[config.mk]
export PLATFORM = ihp-sg13g2
export DESIGN_NAME = discrete_mixer
export DESIGN_NICKNAME = d
export VERILOG_FILES = /design/src/rtl/discrete_pkg.sv /design/src/rtl/signed_saturate.sv /design/src/rtl/discrete_mixer.sv
export SDC_FILE = /design/constraint.sdc
export NUM_CORES = 1
export LEC_CHECK = 0
export BUFFER_PORTS_ARGS = -buffer_cell sg13g2_buf_2
export CAP_MARGIN = 20
export CORE_UTILIZATION = 65
export CTS_CLUSTER_DIAMETER = 50
export DETAILED_ROUTE_END_ITERATION = 12
export PLACE_DENSITY = 0.95
export REMOVE_ABC_BUFFERS = 1
export SLEW_MARGIN = 20
export SYNTH_ARGS = -nofsm -noshare
export SYNTH_HDL_FRONTEND = slang
export SYNTH_SLANG_ARGS = --single-unit
[constraint.sdc]
create_clock -name clk -period 9.9 [get_ports clk]
set_clock_uncertainty 0.05 [all_clocks]
set_input_delay 0.99 -clock clk [delete_from_list [all_inputs] [get_ports clk]]
set_output_delay 0.99 -clock clk [all_outputs]
set_load 0.02 [all_outputs]
[src/rtl/discrete_pkg.sv]
// Shared constants and types for the discrete sound-circuit output path.
// Sample/gain formats and the mixer state encoding live here so every stage agrees.
package discrete_pkg;

  localparam int SAMPLE_W   = 16;
  localparam int GAIN_W     = 8;
  localparam int GAIN_FRAC  = 7;
  localparam int GAIN_UNITY = 128;

  localparam logic signed [SAMPLE_W-1:0] SAMPLE_MAX = 16'sh7FFF;
  localparam logic signed [SAMPLE_W-1:0] SAMPLE_MIN = 16'sh8000;

  typedef enum logic [1:0] {
    IDLE  = 2'd0,
    ACCUM = 2'd1,
    DONE  = 2'd2
  } MixState;

endpackage

[src/rtl/signed_saturate.sv]
// Clamps a wide signed value into the signed 16-bit audio sample range.
// Shared by the mixer and other output stages that widen before narrowing.
module signed_saturate
  import discrete_pkg::*;
#(
  parameter int IN_W = 26
) (
  input  logic signed [IN_W-1:0]     i_value,
  output logic signed [SAMPLE_W-1:0] o_value
);

  localparam logic signed [IN_W-1:0] MAX_EXT = IN_W'(SAMPLE_MAX);
  localparam logic signed [IN_W-1:0] MIN_EXT = IN_W'(SAMPLE_MIN);

  always_comb begin
    o_value = i_value[SAMPLE_W-1:0];
    if (i_value > MAX_EXT) begin
      o_value = SAMPLE_MAX;
    end else if (i_value < MIN_EXT) begin
      o_value = SAMPLE_MIN;
    end
  end

endmodule

[src/rtl/discrete_mixer.sv]
// Time-multiplexed weighted mixer: snapshots all channels on the audio strobe,
// then does one signed MAC per clock and emits a saturated 16-bit sample.
module discrete_mixer
  import discrete_pkg::*;
#(
  parameter int NUM_CHANNELS = 4,
  parameter int CLOCK_RATE   = 1000000,
  parameter int SAMPLE_RATE  = 96000
) (
  input  logic                                clk,
  input  logic                                I_RST,
  input  logic                                audio_clk_en,
  input  logic [SAMPLE_W*NUM_CHANNELS-1:0]    in,
  input  logic [GAIN_W*NUM_CHANNELS-1:0]      gain,
  output logic signed [SAMPLE_W-1:0]          out,
  output logic                                out_valid,
  output logic                                busy,
  output logic                                overrun
);

  localparam int IDX_W  = (NUM_CHANNELS > 1) ? $clog2(NUM_CHANNELS) : 1;
  localparam int PROD_W = SAMPLE_W + GAIN_W + 1;
  localparam int ACC_W  = PROD_W + $clog2(NUM_CHANNELS);
  localparam logic [IDX_W-1:0] LAST_IDX = IDX_W'(NUM_CHANNELS - 1);

  // A mix must finish (N MACs plus the DONE cycle) before the next strobe can land.
  if (NUM_CHANNELS < 1 || NUM_CHANNELS > 16 ||
      (CLOCK_RATE / SAMPLE_RATE) < (NUM_CHANNELS + 2)) begin : g_badConfig
    $error("discrete_mixer: unsupported channel count or clock/sample ratio");
  end

  MixState                    r_state;
  MixState                    w_nextState;
  logic [IDX_W-1:0]           r_idx;
  logic signed [ACC_W-1:0]    r_acc;
  logic signed [SAMPLE_W-1:0] r_snapIn   [NUM_CHANNELS];
  logic [GAIN_W-1:0]          r_snapGain [NUM_CHANNELS];
  logic signed [SAMPLE_W-1:0] r_out;
  logic                       r_outValid;
  logic                       r_overrun;

  logic signed [SAMPLE_W-1:0] w_curIn;
  logic [GAIN_W-1:0]          w_curGain;
  logic signed [PROD_W-1:0]   w_product;
  logic signed [ACC_W-1:0]    w_shifted;
  logic signed [SAMPLE_W-1:0] w_sat;
  logic                       w_capture;

  assign w_curIn   = r_snapIn[r_idx];
  assign w_curGain = r_snapGain[r_idx];
  // Gain is unsigned, so widen it with a zero sign bit before the signed multiply.
  assign w_product = w_curIn * $signed({1'b0, w_curGain});
  assign w_shifted = r_acc >>> GAIN_FRAC;
  assign w_capture = audio_clk_en && (r_state == IDLE || r_state == DONE);

  signed_saturate #(.IN_W(ACC_W)) u_saturate (
    .i_value (w_shifted),
    .o_value (w_sat)
  );

  always_comb begin
    w_nextState = r_state;
    case (r_state)
      IDLE:    if (audio_clk_en) w_nextState = ACCUM;
      ACCUM:   if (r_idx == LAST_IDX) w_nextState = DONE;
      DONE:    w_nextState = audio_clk_en ? ACCUM : IDLE;
      default: w_nextState = IDLE;
    endcase
  end

  always_ff @(posedge clk or posedge I_RST) begin
    if (I_RST) begin
      r_state    <= IDLE;
      r_idx      <= '0;
      r_acc      <= '0;
      r_out      <= '0;
      r_outValid <= 1'b0;
      r_overrun  <= 1'b0;
      for (int k = 0; k < NUM_CHANNELS; k++) begin
        r_snapIn[k]   <= '0;
        r_snapGain[k] <= '0;
      end
    end else begin
      r_state    <= w_nextState;
      r_outValid <= (r_state == DONE);
      if (r_state == ACCUM && audio_clk_en) begin
        r_overrun <= 1'b1;
      end
      if (r_state == DONE) begin
        r_out <= w_sat;
      end
      if (w_capture) begin
        r_acc <= '0;
        r_idx <= '0;
        for (int k = 0; k < NUM_CHANNELS; k++) begin
          r_snapIn[k]   <= in[k*SAMPLE_W +: SAMPLE_W];
          r_snapGain[k] <= gain[k*GAIN_W +: GAIN_W];
        end
      end else if (r_state == ACCUM) begin
        r_acc <= r_acc + ACC_W'(w_product);
        r_idx <= r_idx + IDX_W'(1);
      end
    end
  end

  assign out       = r_out;
  assign out_valid = r_outValid;
  assign busy      = (r_state != IDLE);
  assign overrun   = r_overrun;

endmodule

## Yosys cells after proc, flatten, opt, wreduce, memory -nomap -nowiden

Index checks and enable logic that the tools add are counted.

| storage, ports and cells | value |
|---|---|
| register bits | 145 |
| output and inout bits | 19 |

| operators by class | value |
|---|---|
| equality and inequality tests | 5 |
| reductions and logical operators | 7 |
| bitwise logic cells | 1 |
| muxes and demuxes | 16 |
| order comparisons | 3 |
| multipliers | 1 |
| $add $sub $neg | 2 |

Operators with widths:

| operator | count |
|---|---|
| 16-bit 2-to-1 mux | 4 |
| 27-bit 2-to-1 mux | 2 |
| 16-bit binary-select mux with 2-bit select | 1 |
| 27-bit by 25-bit adder with 27-bit output | 1 |
| 16-bit by 9-bit multiplier with 25-bit output | 1 |
| 20-bit by 16-bit > comparator with 1-bit output, second input constant | 1 |
| 20-bit by 16-bit < comparator with 1-bit output, second input constant | 1 |
| 8-bit binary-select mux with 2-bit select | 1 |
| 8-bit 2-to-1 mux | 2 |
| 2-bit 2-to-1 mux | 4 |
| 2-bit case mux with 3 select lines | 1 |
| 2-bit == test, second input constant | 2 |
| 2-bit != test, second input constant | 2 |
| 2-bit nonzero test | 2 |
| 3-bit greater-or-equal comparator, second input constant | 1 |
| 2-bit inverter with 3-bit output | 1 |
| 2-bit by 1-bit adder with 2-bit output, second input constant | 1 |
| 2-bit by 1-bit == test with 1-bit output, second input constant | 1 |
| 1-bit logical AND | 2 |
| 2-bit logical NOT | 1 |
| 2-bit AND reduction | 1 |
| 1-bit logical OR | 1 |
| 1-bit 2-to-1 mux | 1 |

## Depth between registers and ports, before layout

Gate-level depths: netlist of run 1.

| depth | value |
|---|---|
| depth after elaboration | 8 |
| depth in mapped cells | 32 |
| gate-level depth less buffers | 21 |

## Modules after synthesis

A second synthesis of run 1 with hierarchy kept.

| second synthesis, totals | value |
|---|---|
| cell total of the unflattened synthesis | 1783 |
| area, all modules | 25466.8 µm² |

Modules (own cells, without submodules):

| module | cells each | area an instance (µm²) | instances |
|---|---|---|---|
| discrete_mixer | 1719 | 24735.6 | 1 |
| signed_saturate | 64 | 731.2 | 1 |

## Worst setup path after synthesis of run 1

Ideal clock, no wire load.

| timing path | value |
|---|---|
| path type | reg-to-reg |
| start point | register r_idx[0] |
| end point | register r_acc[26] |
| cell stages (with the launch flop) | 28 |
| period minus slack after synthesis | 3835 ps |
| buffers on the path | 6 |
| data arrival time | 3663 ps |
| path slack | 6065 ps |
| path through | dfrbpq_1 -> buf_16 -> buf_16 -> mux4_1 -> buf_8 -> nand2_1 -> xor2_1 -> xor2_1 -> xor2_1 -> xnor2_1 -> xnor2_1 -> nor3_1 -> or3_1 -> buf_1 -> a21o_1 -> o21ai_1 -> a21oi_2 -> a21o_1 -> nand3_1 -> a221oi_1 -> a221oi_1 -> buf_4 -> a221oi_1 -> and4_1 -> buf_4 -> nor2_1 -> a221oi_1 -> o21ai_1 |

| between the ends | value |
|---|---|
| longest elaborated chain between the ends | 8 |
| elaborated cells on any way between the ends | 11 |
| classes of those cells | add/sub (1); mul (1); mux (8); bitwise (1) |

Ends and longest elaborated chain:

| what | RTL line | RTL |
|---|---|---|
| start: declaration | discrete_mixer.sv:34 | `logic [IDX_W-1:0] r_idx;` |
| start signal: assignment | discrete_mixer.sv:101 | `r_idx <= r_idx + IDX_W'(1);` |
| 2-bit inverter with 3-bit output (implied by the code) * | discrete_mixer.sv:49, discrete_mixer.sv:50 |  |
| 16-bit binary-select mux with 2-bit select or 8-bit binary-select mux with 2-bit select (tied branches) | discrete_mixer.sv:49, discrete_mixer.sv:50 |  |
| 16-bit 2-to-1 mux (implied by the code) or 8-bit 2-to-1 mux (tied branches) (2 in series) | discrete_mixer.sv:49, discrete_mixer.sv:50 |  |
| 16-bit by 9-bit multiplier with 25-bit output * | discrete_mixer.sv:52 | `assign w_product = w_curIn * $signed({1'b0, w_curGain});` |
| 27-bit by 25-bit adder with 27-bit output * | discrete_mixer.sv:100 | `r_acc <= r_acc + ACC_W'(w_product);` |
| 27-bit 2-to-1 mux * | discrete_mixer.sv:99 | `end else if (r_state == ACCUM) begin` |
| 27-bit 2-to-1 mux * | discrete_mixer.sv:92 | `if (w_capture) begin` |
| end signal: assignment | discrete_mixer.sv:100 |  |
| end: declaration | discrete_mixer.sv:35 | `logic signed [ACC_W-1:0] r_acc;` |

Every way passes the cells marked *; elsewhere a longest branch is shown, timed or not. The select of a mux whose other input is x is not followed.
A chain may end at the register's enable or synchronous reset.

## Worst setup path in the final report of run 1

| timing path | value |
|---|---|
| start point | register r_idx[0] |
| end point | register r_acc[22] |

Same word-level chain as after synthesis.

==> load_flow_metrics.sql, run 1 <==
INSERT INTO impl_metrics (metric_group, metric, value, unit) VALUES
('route', 'vias', '13477', ''),
('cts', 'clock_tree.root_cell', 'sg13g2_buf_8', ''),
('worst_setup_path', 'path_class', 'flop to flop', ''),
('global_routing', 'global_route.usage.metal4', '0.0126', ''),
('place', 'io_buffer_count', '117', ''),
('route', 'avgRoutedWirePerCell', '28.3', 'um'),
('global_routing', 'grt_usage', '0.131', ''),
('worst_setup_path', 'worst_ep_arrival_time', '5.93', 'ns'),
('timing', 'timing.fmax', '0.174', 'GHz'),
('run_status', 'outcome', 'complete, but fails checks', ''),
('logic_synthesis', 'synth_top_flop_cell', 'sg13g2_dfrbpq_1', ''),
('cts', 'ctsResizeCount', '0', ''),
('timing', 'drv_fanout', '1', ''),
('floorplanning', 'floorplan.die_area', '53700', 'um^2'),
('logic_synthesis', 'synth_warnings', '1', ''),
('timing', 'final_period_util', '0.579', ''),
('job', 'cap_violations', '0', ''),
('min_path', 'hold_path_end', 'out[10]$_DFFE_PP0P_', ''),
('logic_synthesis', 'syn_area', '25200', 'um^2'),
('worst_setup_path', 'cp.required', '10.10', 'ns'),
('global_routing', 'grt.metal2_usage', '0.341', ''),
('min_path', 'worst_min_delay_path_class', 'flop to flop', ''),
('timing', 'final.min_clock_period', '5.73', 'ns'),
('place', 'pre_cts_ws', '4.52', 'ns'),
('final_layout', 'final.fill_count', '1631', ''),
('route', 'viasPerCell', '7.07', ''),
('logic_synthesis', 'synth_cell_types', '35', ''),
('cts', 'cts_inserted_buffers', '49', ''),
('global_routing', 'remaining_global_route_overflow', '0', ''),
('floorplanning', 'io_pins', '118', ''),
('timing', 'setup_ws', '4.17', 'ns'),
('cts', 'clock_latency', '0.39', 'ns'),
('floorplanning', 'die_w', '232', 'um'),
('place', 'detailed_place_hpwl', '38400', 'um'),
('final_layout', 'layout.cells.most_common_list', '235 x sg13g2_nand2_1, 179 x sg13g2_o21ai_1, 178 x sg13g2_xnor2_1', ''),
('timing', 'final_max_slew_viol_count', '0', ''),
('global_routing', 'busiest_layer', 'Metal2', ''),
('final_layout', 'multi_input_comb_area', '15200', 'um^2'),
('timing', 'endpoints_failing_hold', '0', ''),
('timing', 'worst-slew-pin-transition', '0.539', 'ns'),
('min_path', 'timing.hold.worst.start', 'out[10]$_DFFE_PP0P_', ''),
('timing', 'setup-violations-final', '0', ''),
('floorplanning', 'core_area', '37800', 'um^2'),
('route', 'first_pass_iters', '5', ''),
('cts', 'clock_tree.htree_level_count', '5', ''),
('timing', 'grt_setup_unrepaired', 'no', ''),
('timing', 'setup-tns-final', '0', 'ns'),
('cts', 'tritoncts', 'done', ''),
('floorplanning', 'die_h', '232', 'um'),
('route', 'drt-total-wl', '53900', 'um'),
('final_layout', 'total_nets_final', '1993', ''),
('floorplanning', 'initial_core_util', '0.665', ''),
('floorplanning', 'num_tap_cells', '0', ''),
('min_path', 'timing.hold.worst_path_depth', '2', ''),
('final_layout', 'instances_no_fill', '1907', ''),
('place', 'place.detailed.instances', '1843', ''),
('worst_setup_path', 'critical_path_peak_fanout', '8', ''),
('final_layout', 'num_antenna_cells', '0', ''),
('global_routing', 'largest_net_degree_at_the_start_of_global_routing', '17', ''),
('logic_synthesis', 'postSynthRegisterBits', '145', ''),
('timing', 'relSlewSlack', '0.785', ''),
('final_layout', 'area.growth.synth_to_final', '5.04', '%'),
('cts', 'clk_pin_slew', '0.03', 'ns'),
('global_routing', 'antenna_found_initial', '0', ''),
('worst_setup_path', 'worstSetupEndpointType', 'flop', ''),
('cts', 'cts.sinks', '145', ''),
('cts', 'clk_path_buf_depth', '3', ''),
('run_status', 'failed_checks', 'max-fanout violations', ''),
('cts', 'post-cts-setup-buffers', '0', ''),
('worst_setup_path', 'reg_to_reg_slack_setup', '4.17', 'ns'),
('logic_synthesis', 'synth_sequential_area_ratio', '0.282', '');
layer usage:
layer,up-vias,routed length [um]
Metal1,6362,-
Metal3,917,21800
Metal2,6169,26100
Metal4,29,5820
Metal5,-,132
how the worst max path moves through the flow:
stage,from,endpoint,slack [ns]
after floorplan,audio_clk_en,r_acc[26]$_DFFE_PP0P_,4.14
after global placement,r_idx[0]$_DFFE_PP0P_,r_acc[22]$_DFFE_PP0P_,4.72
after detailed placement,r_idx[0]$_DFFE_PP0P_,r_acc[22]$_DFFE_PP0P_,4.52
after CTS,r_idx[0]$_DFFE_PP0P_,r_acc[22]$_DFFE_PP0P_,4.22
after global routing,r_idx[0]$_DFFE_PP0P_,r_acc[22]$_DFFE_PP0P_,3.79
final,r_idx[0]$_DFFE_PP0P_,r_acc[22]$_DFFE_PP0P_,4.17
per-stage QoR:
| step | util | hold WS (ns) | instance area (um^2) |
|---|---|---|---|
| finish | 0.699 | 0.229 | 26400 |
| global route | 0.699 | 0.245 | 26400 |
| CTS | 0.699 | 0.234 | 26400 |
| detailed placement | 0.657 | 0.226 | 24900 |
| global placement | 0.657 | 0.222 | 24900 |
| floorplan | - | 0.221 | 22700 |
sequential cells by signal (all words and copies together), names as in the netlist:
signal	count
out	16
out_valid	1
overrun	1
r_acc	27
r_idx	2
r_snapGain	32
r_snapIn	64
r_state	2
cell families after synthesis:
kind of cell / count (synthesis) / share of synthesized area
xor+xnor: 241 / 0.139
mux: 127 / 0.111
flops: 145 / 0.282
buf+inv: 263 / 0.113
simple gates: 604 / 0.200
compound gates: 391 / 0.155
cell usage after synthesis (all sizes together) (37+ instances only):
master | n | share of area
xor2 | 63 | 0.036
xnor2 | 178 | 0.10
nand2b | 37 | 0.013
dfrbpq | 145 | 0.28
mux2 | 103 | 0.074
o21ai | 179 | 0.065
a21oi | 100 | 0.037
nand2 | 241 | 0.070
nor2 | 124 | 0.036
nand4 | 37 | 0.016
a22oi | 57 | 0.025
buf | 194 | 0.098
inv | 69 | 0.015
final cells by class:
cell class / instances / area share
Timing Repair Buffer: 266 / 0.0810
Clock buffer: 49 / 0.0569
Clock inverter: 15 / 0.00309
Sequential cell: 145 / 0.269
Multi-Input combinational cell: 1363 / 0.576
Inverter: 69 / 0.0143
worst max-delay path, cell delays in order (launching register included):
cell	delay [ns]
sg13g2_dfrbpq_1	0.31
sg13g2_buf_1	0.35
sg13g2_buf_1	0.39
sg13g2_mux4_1	0.40
sg13g2_buf_1	0.27
sg13g2_nand2_1	0.17
sg13g2_o21ai_1	0.20
sg13g2_xnor2_1	0.14
sg13g2_xnor2_1	0.18
sg13g2_xor2_1	0.17
sg13g2_xnor2_1	0.27
sg13g2_a21o_1	0.18
sg13g2_nand4_1	0.13
sg13g2_xor2_1	0.31
sg13g2_and3_1	0.20
sg13g2_o21ai_1	0.08
sg13g2_a221oi_1	0.16
sg13g2_nor4_1	0.08
sg13g2_a221oi_1	0.30
sg13g2_a221oi_1	0.23
sg13g2_o21ai_1	0.29
sg13g2_mux2_1	0.23
sg13g2_nor3_1	0.21
sg13g2_a21o_1	0.19
sg13g2_nand3_1	0.09
Power of run 1 is left out: the tool's default activity adds up to more than one toggle a clock period on the data nets, which glitch-free logic cannot reach.
==> inputs of run 2 (changes only) <==
--- a/config.mk
+++ b/config.mk
@@ -7,7 +7,7 @@
 export LEC_CHECK = 0
 export BUFFER_PORTS_ARGS = -buffer_cell sg13g2_buf_2
 export CAP_MARGIN = 20
-export CORE_UTILIZATION = 65
+export CORE_UTILIZATION = 63
 export CTS_CLUSTER_DIAMETER = 50
 export DETAILED_ROUTE_END_ITERATION = 12
 export PLACE_DENSITY = 0.95
==> constraint.sdc (replaced) <==
create_clock -name clk -period 5.8 [get_ports clk]
set_clock_uncertainty 0.05 [all_clocks]
set_input_delay 0.58 -clock clk [delete_from_list [all_inputs] [get_ports clk]]
set_output_delay 0.58 -clock clk [all_outputs]
set_load 0.02 [all_outputs]
==> load_flow_metrics.sql, run 2 (synthesis results as in run 1) <==
INSERT INTO impl_metrics (metric_group, metric, value, unit) VALUES
('run_status', 'outcome', 'complete, but fails checks', ''),
('run_status', 'failed_checks', 'max-fanout violations', ''),
('cts', 'cts.sinks', '145', ''),
('timing', 'relSlewSlack', '0.853', ''),
('cts', 'post-cts-setup-buffers', '0', ''),
('place', 'detailed_place_hpwl', '39300', 'um'),
('place', 'finalWeightedCongestion', '0.544', ''),
('floorplanning', 'die_h', '235', 'um'),
('timing', 'worst-slew-pin-transition', '0.368', 'ns'),
('cts', 'clock_latency', '0.39', 'ns'),
('place', 'io_buffer_count', '117', ''),
('place', 'pre_cts_ws', '0.770', 'ns'),
('cts', 'clk_pin_slew', '0.03', 'ns'),
('floorplanning', 'die_w', '235', 'um'),
('final_layout', 'num_antenna_cells', '0', ''),
('timing', 'drv_fanout', '1', ''),
('timing', 'final_period_util', '0.893', ''),
('final_layout', 'largest_register_ff_count', '64', ''),
('worst_setup_path', 'path_class', 'flop to flop', ''),
('route', 'viasPerCell', '7.07', ''),
('floorplanning', 'floorplan.die_area', '55200', 'um^2'),
('global_routing', 'grt_usage', '0.129', ''),
('final_layout', 'register_with_the_highest_flop_count', 'r_snapIn', ''),
('final_layout', 'total_nets_final', '1995', ''),
('route', 'avgRoutedWirePerCell', '28.7', 'um'),
('worst_setup_path', 'timing.critical_path.slowest_stage_cell', 'sg13g2_dfrbpq_1', ''),
('timing', 'final.hold.worst_slack', '0.229', 'ns'),
('timing', 'grt_setup_unrepaired', 'no', ''),
('worst_setup_path', 'worst_r2r_startpoint', 'r_idx[0]$_DFFE_PP0P_', ''),
('route', 'vias', '13503', ''),
('floorplanning', 'initial_core_util', '0.643', ''),
('global_routing', 'antenna_found_initial', '0', ''),
('timing', 'final.min_clock_period', '5.18', 'ns'),
('route', 'wl_metal4', '5740', 'um'),
('timing', 'endpoints_failing_hold', '0', ''),
('cts', 'cts_inserted_buffers', '49', ''),
('job', 'cap_violations', '0', ''),
('global_routing', 'largest_net_degree_at_the_start_of_global_routing', '17', ''),
('worst_setup_path', 'timing.critical_path.slowest_cell_delay', '0.37', 'ns'),
('global_routing', 'remaining_global_route_overflow', '0', ''),
('route', 'post-route-drc-count', '0', ''),
('worst_setup_path', 'worstSetupEndpointType', 'flop', ''),
('worst_setup_path', 'worst_ep_arrival_time', '5.39', 'ns'),
('route', 'drt-total-wl', '54800', 'um'),
('global_routing', 'grt_pass1_vias', '12549', ''),
('timing', 'final_max_slew_viol_count', '0', ''),
('timing', 'setup-tns-final', '0', 'ns'),
('cts', 'clock_tree.root_cell', 'sg13g2_buf_8', ''),
('route', 'final_antenna_net_count', '0', ''),
('worst_setup_path', 'crit_path_cell_trace', 'buf_2 -> buf_1 -> mux4_1 -> buf_1 -> a22oi_1 -> o21ai_1 -> xnor2_1 -> xnor2_1 -> xor2_1 -> xnor2_1 -> a21o_1 -> nand4_1 -> xor2_1 -> and3_1 -> o21ai_1 -> a221oi_1 -> nor4_1 -> a221oi_1 -> a221oi_1 -> o21ai_1 -> mux2_1 -> nor3_1 -> a21o_1 -> nand3_1', ''),
('min_path', 'worst_min_delay_path_class', 'flop to flop', ''),
('worst_setup_path', 'critical_path_peak_fanout', '8', ''),
('route', 'metal2_length', '27300', 'um'),
('final_layout', 'area.growth.synth_to_final', '5.12', '%'),
('floorplanning', 'rows', '52', ''),
('route', 'first_pass_iters', '5', ''),
('cts', 'ctsResizeCount', '0', ''),
('worst_setup_path', 'cp_startpoint_kind', 'flop', ''),
('global_routing', 'wire_length_of_the_first_global_routing_pass', '85200', 'um'),
('timing', 'setup_ws', '0.621', 'ns'),
('final_layout', 'layout.cells.most_common_list', '235 x sg13g2_nand2_1, 179 x sg13g2_o21ai_1, 178 x sg13g2_xnor2_1', ''),
('route', 'maxUsedRoutingLayer', 'Metal5', ''),
('final_layout', 'final_common_cell', 'sg13g2_nand2_1', ''),
('cts', 'clock_tree.htree_level_count', '5', ''),
('cts', 'clk_path_buf_depth', '3', ''),
('worst_setup_path', 'path_delay_family', 'compound AO/OA/AOI/OAI gates', ''),
('timing', 'setup-violations-final', '0', ''),
('floorplanning', 'io_pins', '118', ''),
('worst_setup_path', 'crit_start', 'r_idx[0]$_DFFE_PP0P_', ''),
('timing', 'timing.fmax', '0.193', 'GHz'),
('worst_setup_path', 'path_buf_inv', '3', ''),
('floorplanning', 'num_tap_cells', '0', ''),
('cts', 'cts_hold_buf', '0', ''),
('floorplanning', 'core_area', '39200', 'um^2'),
('final_layout', 'final_design_area_no_fill', '26500', 'um^2'),
('place', 'place_area', '24900', 'um^2'),
('cts', 'tritoncts', 'done', ''),
('route', 'drt_iter0_markers', '1175', ''),
('final_layout', 'final.fill_count', '1741', ''),
('worst_setup_path', 'cp.required', '6.01', 'ns'),
('final_layout', 'layout-drive-gt1-share', '0.0953', ''),
('route', 'detailroute.wirelength.metal3', '21700', 'um'),
('final_layout', 'biggestRegsByFlops', 'r_snapIn: 64 flops, r_snapGain: 32 flops, r_acc: 27 flops', ''),
('min_path', 'timing.hold.worst.start', 'out[14]$_DFFE_PP0P_', '');
## run 2: cell count changes in the layout (fill, tap and decap cells not counted)
cell | before | now
sg13g2_buf_1 | 149 | 148
sg13g2_buf_2 | 117 | 120
## run 2: worst paths after layout
check / to / slack (ns) / cells after the start
setup reg to reg: r_acc[22]$_DFFE_PP0P_ / 0.62 / 24
max in group asynchronous: r_snapGain[3]$_DFFE_PP0P_ / 4.19 / 6
hold reg to reg: out[14]$_DFFE_PP0P_ / 0.23 / 2
setup / recovery: r_acc[22]$_DFFE_PP0P_ / 0.62 / 24
min in group asynchronous: r_snapGain[1]$_DFFE_PP0P_ / 0.53 / 2
hold / removal: out[14]$_DFFE_PP0P_ / 0.23 / 2
## run 2: tightest hold or removal path, delay by kind of cell (launching register included)
kind            cells  cell delay (ns)
flops               1             0.17
compound gates      1             0.04
simple gates        1             0.03
## run 2: metrics by stage
stage,utilization,instances
final,0.676,1909
after global routing,0.676,1909
after CTS,0.676,1909
after detailed placement,0.635,1845
after global placement,0.635,1845
after floorplan,-,1577
## run 2: layout make-up
type,count,area [um^2],share of cell area
Clock inverter,15,81.6,0.00309
Multi-Input combinational cell,1363,15200,0.576
Inverter,69,377,0.0143
Clock buffer,49,1500,0.0568
Sequential cell,145,7100,0.268
Timing Repair Buffer,268,2160,0.0817
## run 2: per-layer routing
layer,up-vias,track usage
Metal5,-,0
Metal4,20,0.0158
Metal3,918,0.180
Metal2,6190,0.338
Metal1,6375,-
Power of run 2 is left out for the same reason.
==> inputs of run 3 (changes only) <==
--- a/config.mk
+++ b/config.mk
@@ -7,10 +7,10 @@
 export LEC_CHECK = 0
 export BUFFER_PORTS_ARGS = -buffer_cell sg13g2_buf_2
 export CAP_MARGIN = 20
-export CORE_UTILIZATION = 63
+export CORE_UTILIZATION = 40
 export CTS_CLUSTER_DIAMETER = 50
 export DETAILED_ROUTE_END_ITERATION = 12
-export PLACE_DENSITY = 0.95
+export PLACE_DENSITY = 0.69
 export REMOVE_ABC_BUFFERS = 1
 export SLEW_MARGIN = 20
 export SYNTH_ARGS = -nofsm -noshare
==> load_flow_metrics.sql, run 3 (synthesis results as in run 1) <==
INSERT INTO impl_metrics (metric_group, metric, value, unit) VALUES
('place', 'place.detailed.instances', '1844', ''),
('worst_setup_path', 'worstSetupEndpointType', 'flop', ''),
('route', 'post-route-drc-count', '0', ''),
('place', 'detailed_place_hpwl', '37800', 'um'),
('cts', 'clk_path_buf_depth', '3', ''),
('timing', 'endpoints_failing_hold', '0', ''),
('min_path', 'timing.hold.worst.start', 'out[12]$_DFFE_PP0P_', ''),
('cts', 'cts_inserted_buffers', '49', ''),
('cts', 'clock_tree.htree_level_count', '5', ''),
('worst_setup_path', 'worst_r2r_startpoint', 'r_idx[0]$_DFFE_PP0P_', ''),
('route', 'final_antenna_net_count', '0', ''),
('route', 'first_pass_iters', '4', ''),
('global_routing', 'grt_pass1_vias', '12201', ''),
('final_layout', 'largest_register_ff_count', '64', ''),
('job', 'cap_violations', '0', ''),
('cts', 'clock_tree.root_cell', 'sg13g2_buf_8', ''),
('worst_setup_path', 'cp.required', '6.00', 'ns'),
('global_routing', 'antenna_found_initial', '0', ''),
('timing', 'relSlewSlack', '0.833', ''),
('floorplanning', 'initial_core_util', '0.409', ''),
('timing', 'final.hold.worst_slack', '0.230', 'ns'),
('min_path', 'worst_min_delay_path_class', 'flop to flop', ''),
('floorplanning', 'floorplan.die_area', '81700', 'um^2'),
('place', 'finalWeightedCongestion', '0.554', ''),
('timing', 'drv_fanout', '1', ''),
('min_path', 'hold_path_end', 'out[12]$_DFFE_PP0P_', ''),
('final_layout', 'instances_no_fill', '1908', ''),
('global_routing', 'remaining_global_route_overflow', '0', ''),
('timing', 'setup-tns-final', '0', 'ns'),
('floorplanning', 'rows', '65', ''),
('global_routing', 'wire_length_of_the_first_global_routing_pass', '75800', 'um'),
('timing', 'worst-slew-pin-transition', '0.420', 'ns'),
('route', 'avgRoutedWirePerCell', '25.1', 'um'),
('worst_setup_path', 'crit_start', 'r_idx[0]$_DFFE_PP0P_', ''),
('global_routing', 'grt_usage', '0.0760', ''),
('final_layout', 'register_with_the_highest_flop_count', 'r_snapIn', ''),
('cts', 'clk_pin_slew', '0.03', 'ns'),
('final_layout', 'layout.cells.most_common_list', '235 x sg13g2_nand2_1, 179 x sg13g2_o21ai_1, 178 x sg13g2_xnor2_1', ''),
('floorplanning', 'num_tap_cells', '0', ''),
('floorplanning', 'io_pins', '118', ''),
('floorplanning', 'core_area', '61600', 'um^2'),
('worst_setup_path', 'cp_startpoint_kind', 'flop', ''),
('worst_setup_path', 'reg_to_reg_slack_setup', '0.68', 'ns'),
('floorplanning', 'die_h', '286', 'um'),
('final_layout', 'num_antenna_cells', '0', ''),
('cts', 'tritoncts', 'done', ''),
('timing', 'final_period_util', '0.882', ''),
('final_layout', 'biggestRegsByFlops', 'r_snapIn: 64 flops, r_snapGain: 32 flops, r_acc: 27 flops', ''),
('worst_setup_path', 'critical_path_peak_fanout', '8', ''),
('worst_setup_path', 'path_class', 'flop to flop', ''),
('min_path', 'timing.hold.worst_path_depth', '2', ''),
('final_layout', 'final.fill_count', '3775', ''),
('cts', 'cts_hold_buf', '0', ''),
('place', 'io_buffer_count', '117', ''),
('timing', 'grt_setup_unrepaired', 'no', ''),
('run_status', 'outcome', 'complete, but fails checks', ''),
('final_layout', 'area.growth.synth_to_final', '5.15', '%'),
('timing', 'setup-violations-final', '0', ''),
('route', 'vias', '12070', ''),
('route', 'drt_iter0_markers', '614', ''),
('cts', 'post-cts-setup-buffers', '0', ''),
('timing', 'final_max_slew_viol_count', '0', ''),
('global_routing', 'largest_net_degree_at_the_start_of_global_routing', '17', ''),
('run_status', 'failed_checks', 'max-fanout violations', ''),
('route', 'drt-total-wl', '47900', 'um'),
('timing', 'timing.fmax', '0.195', 'GHz'),
('timing', 'final.min_clock_period', '5.12', 'ns'),
('route', 'viasPerCell', '6.33', ''),
('final_layout', 'layout-drive-gt1-share', '0.0959', ''),
('final_layout', 'final_common_cell', 'sg13g2_nand2_1', ''),
('cts', 'cts.sinks', '145', ''),
('worst_setup_path', 'reg2reg_to', 'r_acc[22]$_DFFE_PP0P_', ''),
('floorplanning', 'die_w', '286', 'um'),
('cts', 'ctsResizeCount', '0', ''),
('worst_setup_path', 'worst_ep_arrival_time', '5.32', 'ns'),
('cts', 'clock_latency', '0.38', 'ns'),
('worst_setup_path', 'r2r.worst_path.cells', '25', ''),
('final_layout', 'total_nets_final', '1994', '');
[run 3: cell count changes in the layout (fill, tap and decap cells not counted)]
cell / change
sg13g2_buf_8: +1
sg13g2_buf_1: -2
[run 3: area by class of cell]
class                      instances  area [um^2]  share of cell area
multi-input combinational       1363        15200               0.575
timing repair buffer             267         2170              0.0821
clock inverter                    15         81.6             0.00308
clock buffer                      49         1500              0.0568
inverter                          69          377              0.0143
sequential                       145         7100               0.268
[run 3: through the flow]
stage / worst slack [ns] / utilization / cell area [um^2]
2_1_floorplan: 0.454 / - / 22700
3_3_place_gp: 0.942 / 0.404 / 24900
3_5_place_dp: 0.799 / 0.404 / 24900
4_1_cts: 0.774 / 0.430 / 26500
5_1_grt: 0.295 / 0.430 / 26500
6_report: 0.682 / 0.430 / 26500
[run 3: how the worst max path moves through the flow]
stage,slack (ns),depth (start not counted),end
5_1_grt,0.30,25,r_acc[22]$_DFFE_PP0P_
2_1_floorplan,0.45,4,r_acc[26]$_DFFE_PP0P_
3_3_place_gp,0.94,24,r_acc[22]$_DFFE_PP0P_
6_report,0.68,25,r_acc[22]$_DFFE_PP0P_
3_5_place_dp,0.80,25,r_acc[22]$_DFFE_PP0P_
4_1_cts,0.77,25,r_acc[22]$_DFFE_PP0P_
[run 3: routing by layer]
metal	up-vias	part of all wire	routed length, um	GRT usage
Metal5	-	0.000042	2	0
Metal4	2	0.037	1790	0.00189
Metal3	286	0.46	22200	0.129
Metal2	5424	0.50	23900	0.177
Metal1	6358	-	-	-
[run 3: worst max-delay path, cell delays in order, from the launching register on]
cell,delay [ns]
sg13g2_dfrbpq_1,0.30
sg13g2_buf_8,0.15
sg13g2_buf_2,0.19
sg13g2_mux4_1,0.21
sg13g2_buf_1,0.15
sg13g2_buf_1,0.20
sg13g2_nand2_1,0.13
sg13g2_o21ai_1,0.19
sg13g2_xnor2_1,0.14
sg13g2_xnor2_1,0.17
sg13g2_xor2_1,0.18
sg13g2_xnor2_1,0.26
sg13g2_a21o_1,0.18
sg13g2_nand4_1,0.12
sg13g2_xor2_1,0.29
sg13g2_and3_1,0.20
sg13g2_o21ai_1,0.08
sg13g2_a221oi_1,0.18
sg13g2_nor4_1,0.09
sg13g2_a221oi_1,0.39
sg13g2_a221oi_1,0.28
sg13g2_o21ai_1,0.28
sg13g2_mux2_1,0.22
sg13g2_nor3_1,0.15
sg13g2_nand4_1,0.15
sg13g2_nand3_1,0.06
Power of run 3 is left out for the same reason.
